`src/rtl/instruction_fetch_unit.sv`:
```
// Fetch-side initiator: owns the PC, absorbs the 1-cycle memory latency, holds on decode stall.
// Optional FETCH_ALIGN_CHECK_EN adds fetch_fault and a HALT state on misaligned redirects.
module instruction_fetch_unit #(
  parameter logic [31:0] RESET_PC = 32'h0000_0000,
  parameter logic [31:0] STEP     = 32'd4
) (
  input  logic        clk,
  input  logic        reset,
  output logic [31:0] read_address,
  input  logic [31:0] instruction,
  input  logic        stall,
  input  logic        redirect_valid,
  input  logic [31:0] redirect_target,
`ifdef FETCH_ALIGN_CHECK_EN
  output logic        fetch_fault,
`endif
  output logic        if_valid,
  output logic [31:0] if_instruction,
  output logic [31:0] if_pc,
  output logic [31:0] if_pc_plus4
);

  typedef enum logic [1:0] {
    FILL = 2'd0,
    RUN  = 2'd1,
`ifdef FETCH_ALIGN_CHECK_EN
    HOLD = 2'd2,
    HALT = 2'd3
`else
    HOLD = 2'd2
`endif
  } state_t;

  state_t      state_q, state_d;
  logic [31:0] pc_q, pc_d;
  logic [31:0] req_pc_q, req_pc_d;
  logic [31:0] hold_instr_q, hold_instr_d;
  logic        advance_s;
`ifdef FETCH_ALIGN_CHECK_EN
  logic        fault_q, fault_d;
  logic        misaligned_s;
`endif

  // State register with synchronous reset
  always_ff @(posedge clk) begin
    if (reset) begin
      state_q      <= FILL;
      pc_q         <= RESET_PC;
      req_pc_q     <= RESET_PC;
      hold_instr_q <= 32'h0000_0000;
`ifdef FETCH_ALIGN_CHECK_EN
      fault_q      <= 1'b0;
`endif
    end else begin
      state_q      <= state_d;
      pc_q         <= pc_d;
      req_pc_q     <= req_pc_d;
      hold_instr_q <= hold_instr_d;
`ifdef FETCH_ALIGN_CHECK_EN
      fault_q      <= fault_d;
`endif
    end
  end

  // Next-state logic: redirect > stall > advance; stall never blocks a FILL
  always_comb begin
    state_d      = state_q;
    pc_d         = pc_q;
    req_pc_d     = req_pc_q;
    hold_instr_d = hold_instr_q;
    advance_s    = (state_q == FILL) || !stall;
`ifdef FETCH_ALIGN_CHECK_EN
    fault_d      = fault_q;
    misaligned_s = (redirect_target[1:0] != 2'b00);
    if (state_q == HALT) begin
      state_d = HALT;
    end else if (redirect_valid && misaligned_s) begin
      fault_d = 1'b1;
      state_d = HALT;
    end else
`endif
    if (redirect_valid) begin
      pc_d         = redirect_target & ~32'h0000_0003;
      hold_instr_d = 32'h0000_0000;
      state_d      = FILL;
    end else if (advance_s) begin
      req_pc_d = pc_q;
      pc_d     = pc_q + STEP;
      state_d  = RUN;
    end else if (state_q == RUN) begin
      // Capture the word for req_pc before memory moves on to pc
      hold_instr_d = instruction;
      state_d      = HOLD;
    end else begin
      state_d = state_q;
    end
  end

  // Output decode
  always_comb begin
    if_valid       = 1'b0;
    if_instruction = 32'h0000_0000;
    case (state_q)
      RUN: begin
        if_valid       = 1'b1;
        if_instruction = instruction;
      end
      HOLD: begin
        if_valid       = 1'b1;
        if_instruction = hold_instr_q;
      end
      default: begin
        if_valid       = 1'b0;
        if_instruction = 32'h0000_0000;
      end
    endcase
  end

  assign read_address = pc_q;
  assign if_pc        = req_pc_q;
  assign if_pc_plus4  = req_pc_q + STEP;
`ifdef FETCH_ALIGN_CHECK_EN
  assign fetch_fault  = fault_q;
`endif

endmodule

```
`config.mk`:
```
export PLATFORM = ihp-sg13g2
export DESIGN_NAME = instruction_fetch_unit
export DESIGN_NICKNAME = d
export VERILOG_FILES = /design/src/rtl/instruction_fetch_unit.sv
export SDC_FILE = /design/constraint.sdc
export NUM_CORES = 1
export LEC_CHECK = 0
export BUFFER_PORTS_ARGS = -buffer_cell sg13g2_buf_2
export CAP_MARGIN = 5
export CORE_ASPECT_RATIO = 1.2
export CORE_MARGIN = 30
export CORE_UTILIZATION = 47
export CTS_CLUSTER_DIAMETER = 30
export DETAILED_ROUTE_END_ITERATION = 8
export PLACE_DENSITY = 0.78
export SLEW_MARGIN = 20
export SYNTH_ARGS = -nofsm -noshare
export SYNTH_HDL_FRONTEND = slang
export SYNTH_SLANG_ARGS = --single-unit
```
`constraint.sdc`:
```
create_clock -name clk -period 1.4 [get_ports clk]
set_input_delay 0.28 -clock clk [delete_from_list [all_inputs] [get_ports clk]]
set_output_delay 0.28 -clock clk [all_outputs]
set_load 0.02 [all_outputs]
```
==> flow_summary.yaml, run 1 <==
clock_tree:
  hold_buffer_count_at_cts: 0
  cts.sinks: 94
  insertion_delay_ns: 0.30
  cts_max_path_buffers: 2
  cts_buffers: 17
  tritoncts: "built"
  cts_max_level: 4
  clock_tree.root_cell: "buf_8"
  path_clk_slew_ns: 0.03
timing:
  final.setup_skew_ns: 0.00289
  setup_viol: 22
  worstMarginPinSlew_ns: 0.359
  drv_fanout: 1
  fin_worst_hold_slack_ns: 0.156
  relSlewSlack: 0.857
  rsz_0062_raised_after_global_routing: "true"
  final_min_period_over_clock_period: 1.23
  finalHoldViolCount: 0
  slew_violations: 0
  highest_clock_rate_ghz: 0.579
  final.min_clock_period_ns: 1.73
  worst_slack_ns: -0.328
routing:
  drcViolationCount: 0
  initialDrtViolationCount: 299
  vias_per_cell: 5.28
  detail_route.wl_per_cell_microns: 25.9
  antenna_left: 0
  num_vias: 5595
  drt_wl_total_microns: 27400
  detailedRoute.firstPassIterationCount: 4
floorplan:
  fp.dieW_microns: 192
  die_height_microns: 218
  io_pins: 197
  tapCellCount: 0
  fp.coreArea_sq_um: 20400
  initial_core_util: 0.481
  floorplan.rows: 41
  floorplan.die_area_sq_um: 41800
logic_synthesis:
  synth_top_area_cell: "dfrbpq_1"
  netlist_top_cells_count: "nand2_1, dfrbpq_1, a21oi_1"
  synthDominantCellAreaShare: 0.470
  synth_warnings: 1
  syn_area_sq_um: 9800
  synth_ff_type: "dfrbpq_1"
  yosysUniqueCellTypes: 31
  synth_most_common_cell: "nand2_1"
  synth.top_cells.by_area: "dfrbpq_1, nand2_1, a21oi_1"
  post_syn_area_per_cell_sq_um: 14.7
  synth.yosys.seq_area_share: 0.470
  postSynthRegisterBits: 94
  synthesis.instances: 668
setup_path:
  start_kind: "register"
  criticalPathCategory: "register to primary output"
  arr_time_crit_path_ns: 1.45
  cp_capture_type: "primary output"
  path_max_fanout: 7
  worst-endpoint-required_ns: 1.12
final_layout:
  diodes: 0
  multiInputGateArea_sq_um: 4530
  post-route-util: 0.697
  layout_stage_area_growth_over_the_synthesis_result_pct: 45.0
  final_net_count: 1114
  n_fill_cell: 983
  drive_gt1_frac: 0.262
  area.sequential_sq_um: 4630
pwr:
  power_frac_comb: 0.103
  pwr-share-seq: 0.528
  p_leak_nw: 489
  peak_supply_drop_v: 0.00925
  switching_share_of_power: 0.184
  power.share.clock: 0.369
  netSwitchingPower_mw: 1.33
  p_per_area_nw_per_um2: 507
  internal-power_mw: 5.88
hold_path:
  min-delay-path-class: "primary input to register"
run:
  cap_violations: 0
global_route:
  first_global_vias: 5467
  pin_count_of_the_biggest_net_entering_global_routing: 17
  total_global_routing_overflow: 0
  grt_first_pass_wirelength_microns: 38800
  antenna_found_initial: 0
  grt_use_total: 0.0824
placement:
  detailed_place_hpwl_microns: 21300
  gp_congestion: 0.554
  count_of_buffers_from_port_buffering: 188
outcome:
  violations: "max-fanout violations, negative setup slack"
  status: "finished, violations left"
[routing by layer]
layer	GRT usage	vias to the layer above	routed length, microns
Metal1	-	2970	-
Metal4	0.00115	3	827
Metal3	0.122	151	11000
Metal5	0	-	11
Metal2	0.216	2471	15500
[per-stage QoR]
step,instance area [sq um],std cells,setup slack [ns],power (mW),setup TNS (ns)
after floorplan,10500,766,-0.124,4.20,-0.696
after global placement,12600,1005,-0.0843,4.50,-0.232
after detailed placement,12600,1005,-0.0773,4.51,-0.194
after CTS,13600,1045,-0.346,7.19,-5.68
after global routing,14200,1059,-0.457,7.42,-8.77
final,14200,1059,-0.328,7.20,-5.20
[worst paths after layout]
kind                                          start          endpoint  slack (ns)  depth (start not counted)
worst max-delay path                      if_pc[19]   if_pc_plus4[30]       -0.33                          7
worst min-delay path            redirect_target[29]  read_address[29]        0.16                          3
worst max register to register     read_address[10]  read_address[24]        0.06                          7
worst min register to register     hold_instr_q[27]  hold_instr_q[27]        0.30                          2
[cells by family (layout without fill, tap and decap cells)]
kind of cell              after synthesis  count (layout)  share of synthesized area
DFF                                    94              94                      0.470
other                                   2             100                    0.00148
muxes                                   5               5                    0.00926
AOI/OAI and AO/OA                     136             136                      0.132
xor gates and xnor gates               51              51                     0.0756
buffers and inverters                 109             402                     0.0776
and+or+nand+nor                       271             271                      0.234
[timing repair]
item                                    in CTS  in global routing
pin swaps                                   16                 20
gates resized for setup                     25                 45
setup buffers                                8                 14
endpoints found under the setup margin      49                 63
[cells in the final DEF, fill, tap and decap left out, drive strengths merged, types with 5 or more instances in the layout]
master	n
buf	356
nand2	157
tiehi	94
dfrbpq	94
a21oi	81
inv	46
xnor2	38
a22oi	32
o21ai	23
nand3	20
nor2	17
nor4	14
nand4	13
xor2	13
and2	11
nor3	11
and4	7
and3	6
tielo	6
mux2	5
[critical path: stages, from the launching register on]
cell and delay [ns]:
dfrbpq_2 0.18, and4_1 0.16, nand4_1 0.18, nor4_2 0.16
buf_8 0.13, nand4_1 0.13, xnor2_1 0.12, buf_2 0.10
[power groups by stage]
stage | combinational [mW] | sequential [mW] | clock, mW
global route | 0.814 | 3.81 | 2.79
global placement | 0.666 | 3.83 | 0
CTS | 0.692 | 3.80 | 2.70
detailed placement | 0.673 | 3.84 | 0
floorplan | 0.304 | 3.90 | 0
finish | 0.743 | 3.81 | 2.66
[final cells by class]
cell class	instances	area share
sequential	94	0.326
multi-input combinational	463	0.319
timing repair buffer	326	0.227
clock buffer	30	0.0594
tie	100	0.0511
inverter	44	0.0170
clock inverter	2	0.000766
[registers in the layout, indices dropped and copies added (netlist names)]
register	cells
hold_instr_q	32
if_pc	30
read_address	30
state_q	2
No activity file was read; power rests on OpenSTA's default activity.
==> run 2, diff against run 1 <==
- CAP_MARGIN: 5 -> 20
- CORE_UTILIZATION: 47 -> 24
- PLACE_DENSITY: 0.78 -> unset
- RECOVER_POWER: unset -> 25
==> flow_summary.yaml, run 2 (synthesized netlist as in run 1, its figures left out) <==
routing:
  drcViolationCount: 0
  drt_wl_total_microns: 28800
  routed-wl-metal3_microns: 12800
  route.metal4.wl_microns: 354
  vias_per_cell: 5.21
  initialDrtViolationCount: 214
  detailedRoute.firstPassIterationCount: 4
  top_layer_used: "Metal4"
  detail_route.wl_per_cell_microns: 26.8
  antenna_left: 0
  num_vias: 5591
  route.layer.metal2.wl_microns: 15700
hold_path:
  hold_depth: 2
  min-delay-path-class: "primary input to register"
  min_from: "reset"
  min_delay_worst_endpoint: "if_pc[28]"
final_layout:
  mostFrequentLayoutCells: "buf_2, buf_1, nand2_1"
  diodes: 0
  largest_reg_by_ff_count: "hold_instr_q"
  layout_stage_area_growth_over_the_synthesis_result_pct: 43.8
  final_common_cell: "buf_2"
  layoutNonFillerInstCount: 1074
  drive_gt1_frac: 0.228
  largest_register_ff_count: 32
  post-route-util: 0.350
  final_net_count: 1131
timing:
  setup_total_negative_slack_ns: -6.03
  rsz_0062_raised_after_global_routing: "true"
  slew_violations: 0
  drv_fanout: 1
  worst_slack_ns: -0.361
  setup_viol: 22
  relSlewSlack: 0.889
  worstMarginPinSlew_ns: 0.279
  finalHoldViolCount: 0
  final_min_period_over_clock_period: 1.26
  final.setup_skew_ns: 0.00617
  highest_clock_rate_ghz: 0.568
  final.min_clock_period_ns: 1.76
pwr:
  power.share.clock: 0.371
  p_per_area_nw_per_um2: 511
  switching_share_of_power: 0.189
  design_power_total_mw: 7.21
  peak_supply_drop_v: 0.00986
  power_frac_comb: 0.101
  p_leak_nw: 1710
  netSwitchingPower_mw: 1.36
  internal-power_mw: 5.84
  pwr-share-seq: 0.527
clock_tree:
  cts_buffers: 17
  tritoncts: "built"
  path_clk_slew_ns: 0.03
  clock_tree.root_cell: "buf_8"
  hold_buffer_count_at_cts: 0
  insertion_delay_ns: 0.30
  cts_max_path_buffers: 2
  cts_max_level: 4
  cts.sinks: 94
floorplan:
  tapCellCount: 0
  initial_core_util: 0.243
  fp.coreArea_sq_um: 40300
  floorplan.die_area_sq_um: 68800
  floorplan.rows: 58
  fp.dieW_microns: 244
  die_height_microns: 281
  io_pins: 197
setup_path:
  reg2reg_to: "read_address[27]"
  critical_path.reg2reg.startpoint: "read_address[22]"
  critical-path-max-stage-delay_ns: 0.18
  worst-endpoint-required_ns: 1.12
  cp_capture_type: "primary output"
  reg2reg_slack_ns: 0.09
  path_max_fanout: 8
  worstPathCellList: "and3_1 > nand4_1 > buf_2 > nor4_2 > buf_8 > nand3_1 > xnor2_1 > buf_2"
  timing.reg2reg.worst_path_depth: 6
  arr_time_crit_path_ns: 1.48
  start_kind: "register"
  crit_top_cell: "buf_2"
  critPathSlowestCell: "dfrbpq_2"
  criticalPathCategory: "register to primary output"
placement:
  count_of_buffers_from_port_buffering: 188
  gp_congestion: 0.572
  place_inst: 1023
  detailed_place_hpwl_microns: 24000
global_route:
  grt_first_pass_wirelength_microns: 42300
  antenna_found_initial: 0
  grt_use_total: 0.0549
  first_global_vias: 5825
  total_global_routing_overflow: 0
  pin_count_of_the_biggest_net_entering_global_routing: 17
outcome:
  violations: "max-fanout violations, negative setup slack"
  status: "finished, violations left"
run:
  cap_violations: 0
run 2: changes by cell type in the layout (fill, tap and decap cells not counted), moves of 2 or more:
cell and change:
buf_1 +46, buf_16 -2, buf_2 -24, buf_8 -6
run 2: cell type report:
cell class                      instances  area (sq um)
Fill cell                            2661         26200
Sequential cell                        94          4630
Multi-Input combinational cell        463          4520
Timing Repair Buffer                  343          3140
Clock buffer                           28           829
Tie cell                              100           726
Inverter                               44           240
Clock inverter                          2          10.9
run 2: worst max path at each step:
stage,slack (ns),to,from
4_1_cts,-0.39,if_pc_plus4[30],if_pc[15]
5_1_grt,-0.53,if_pc_plus4[26],if_pc[15]
6_report,-0.36,if_pc_plus4[26],if_pc[15]
3_5_place_dp,-0.12,if_pc_plus4[30],if_pc[19]
3_3_place_gp,-0.09,if_pc_plus4[30],if_pc[15]
2_1_floorplan,-0.12,if_pc_plus4[30],if_pc[10]
run 2: routing by layer:
layer,vias to the layer above,track usage
Metal3,74,0.0873
Metal1,2998,-
Metal4,0,0
Metal5,-,0
Metal2,2519,0.137
run 2: worst max-delay path: cells and delay by family (launching register included):
family	cells	cell delay (ns)
xor gates and xnor gates	1	0.12
buffers and inverters	3	0.37
DFF	1	0.18
and+or+nand+nor	4	0.51
run 2: what timing repair did:
| item | 4_1_cts | 5_1_grt |
|---|---|---|
| resized for setup | 32 | 25 |
| endpoints found under the setup margin | 55 | 102 |
| pin swaps | 13 | 7 |
| setup buffers | 16 | 10 |
run 2: power groups by stage:
stage	clock [mW]	sequential, mW	combinational [mW]
2_1_floorplan	0	3.90	0.304
3_3_place_gp	0	3.83	0.716
3_5_place_dp	0	3.83	0.721
4_1_cts	2.75	3.80	0.738
5_1_grt	2.86	3.81	0.810
6_report	2.68	3.80	0.730
run 2: through the flow:
stage          cell area [sq um]  worst slack [ns]  hold slack, ns
2_1_floorplan              10500            -0.124           0.277
3_3_place_gp               12800           -0.0923           0.286
3_5_place_dp               12800            -0.122           0.290
4_1_cts                    14000            -0.391           0.130
5_1_grt                    14100            -0.525           0.135
6_report                   14100            -0.361           0.153
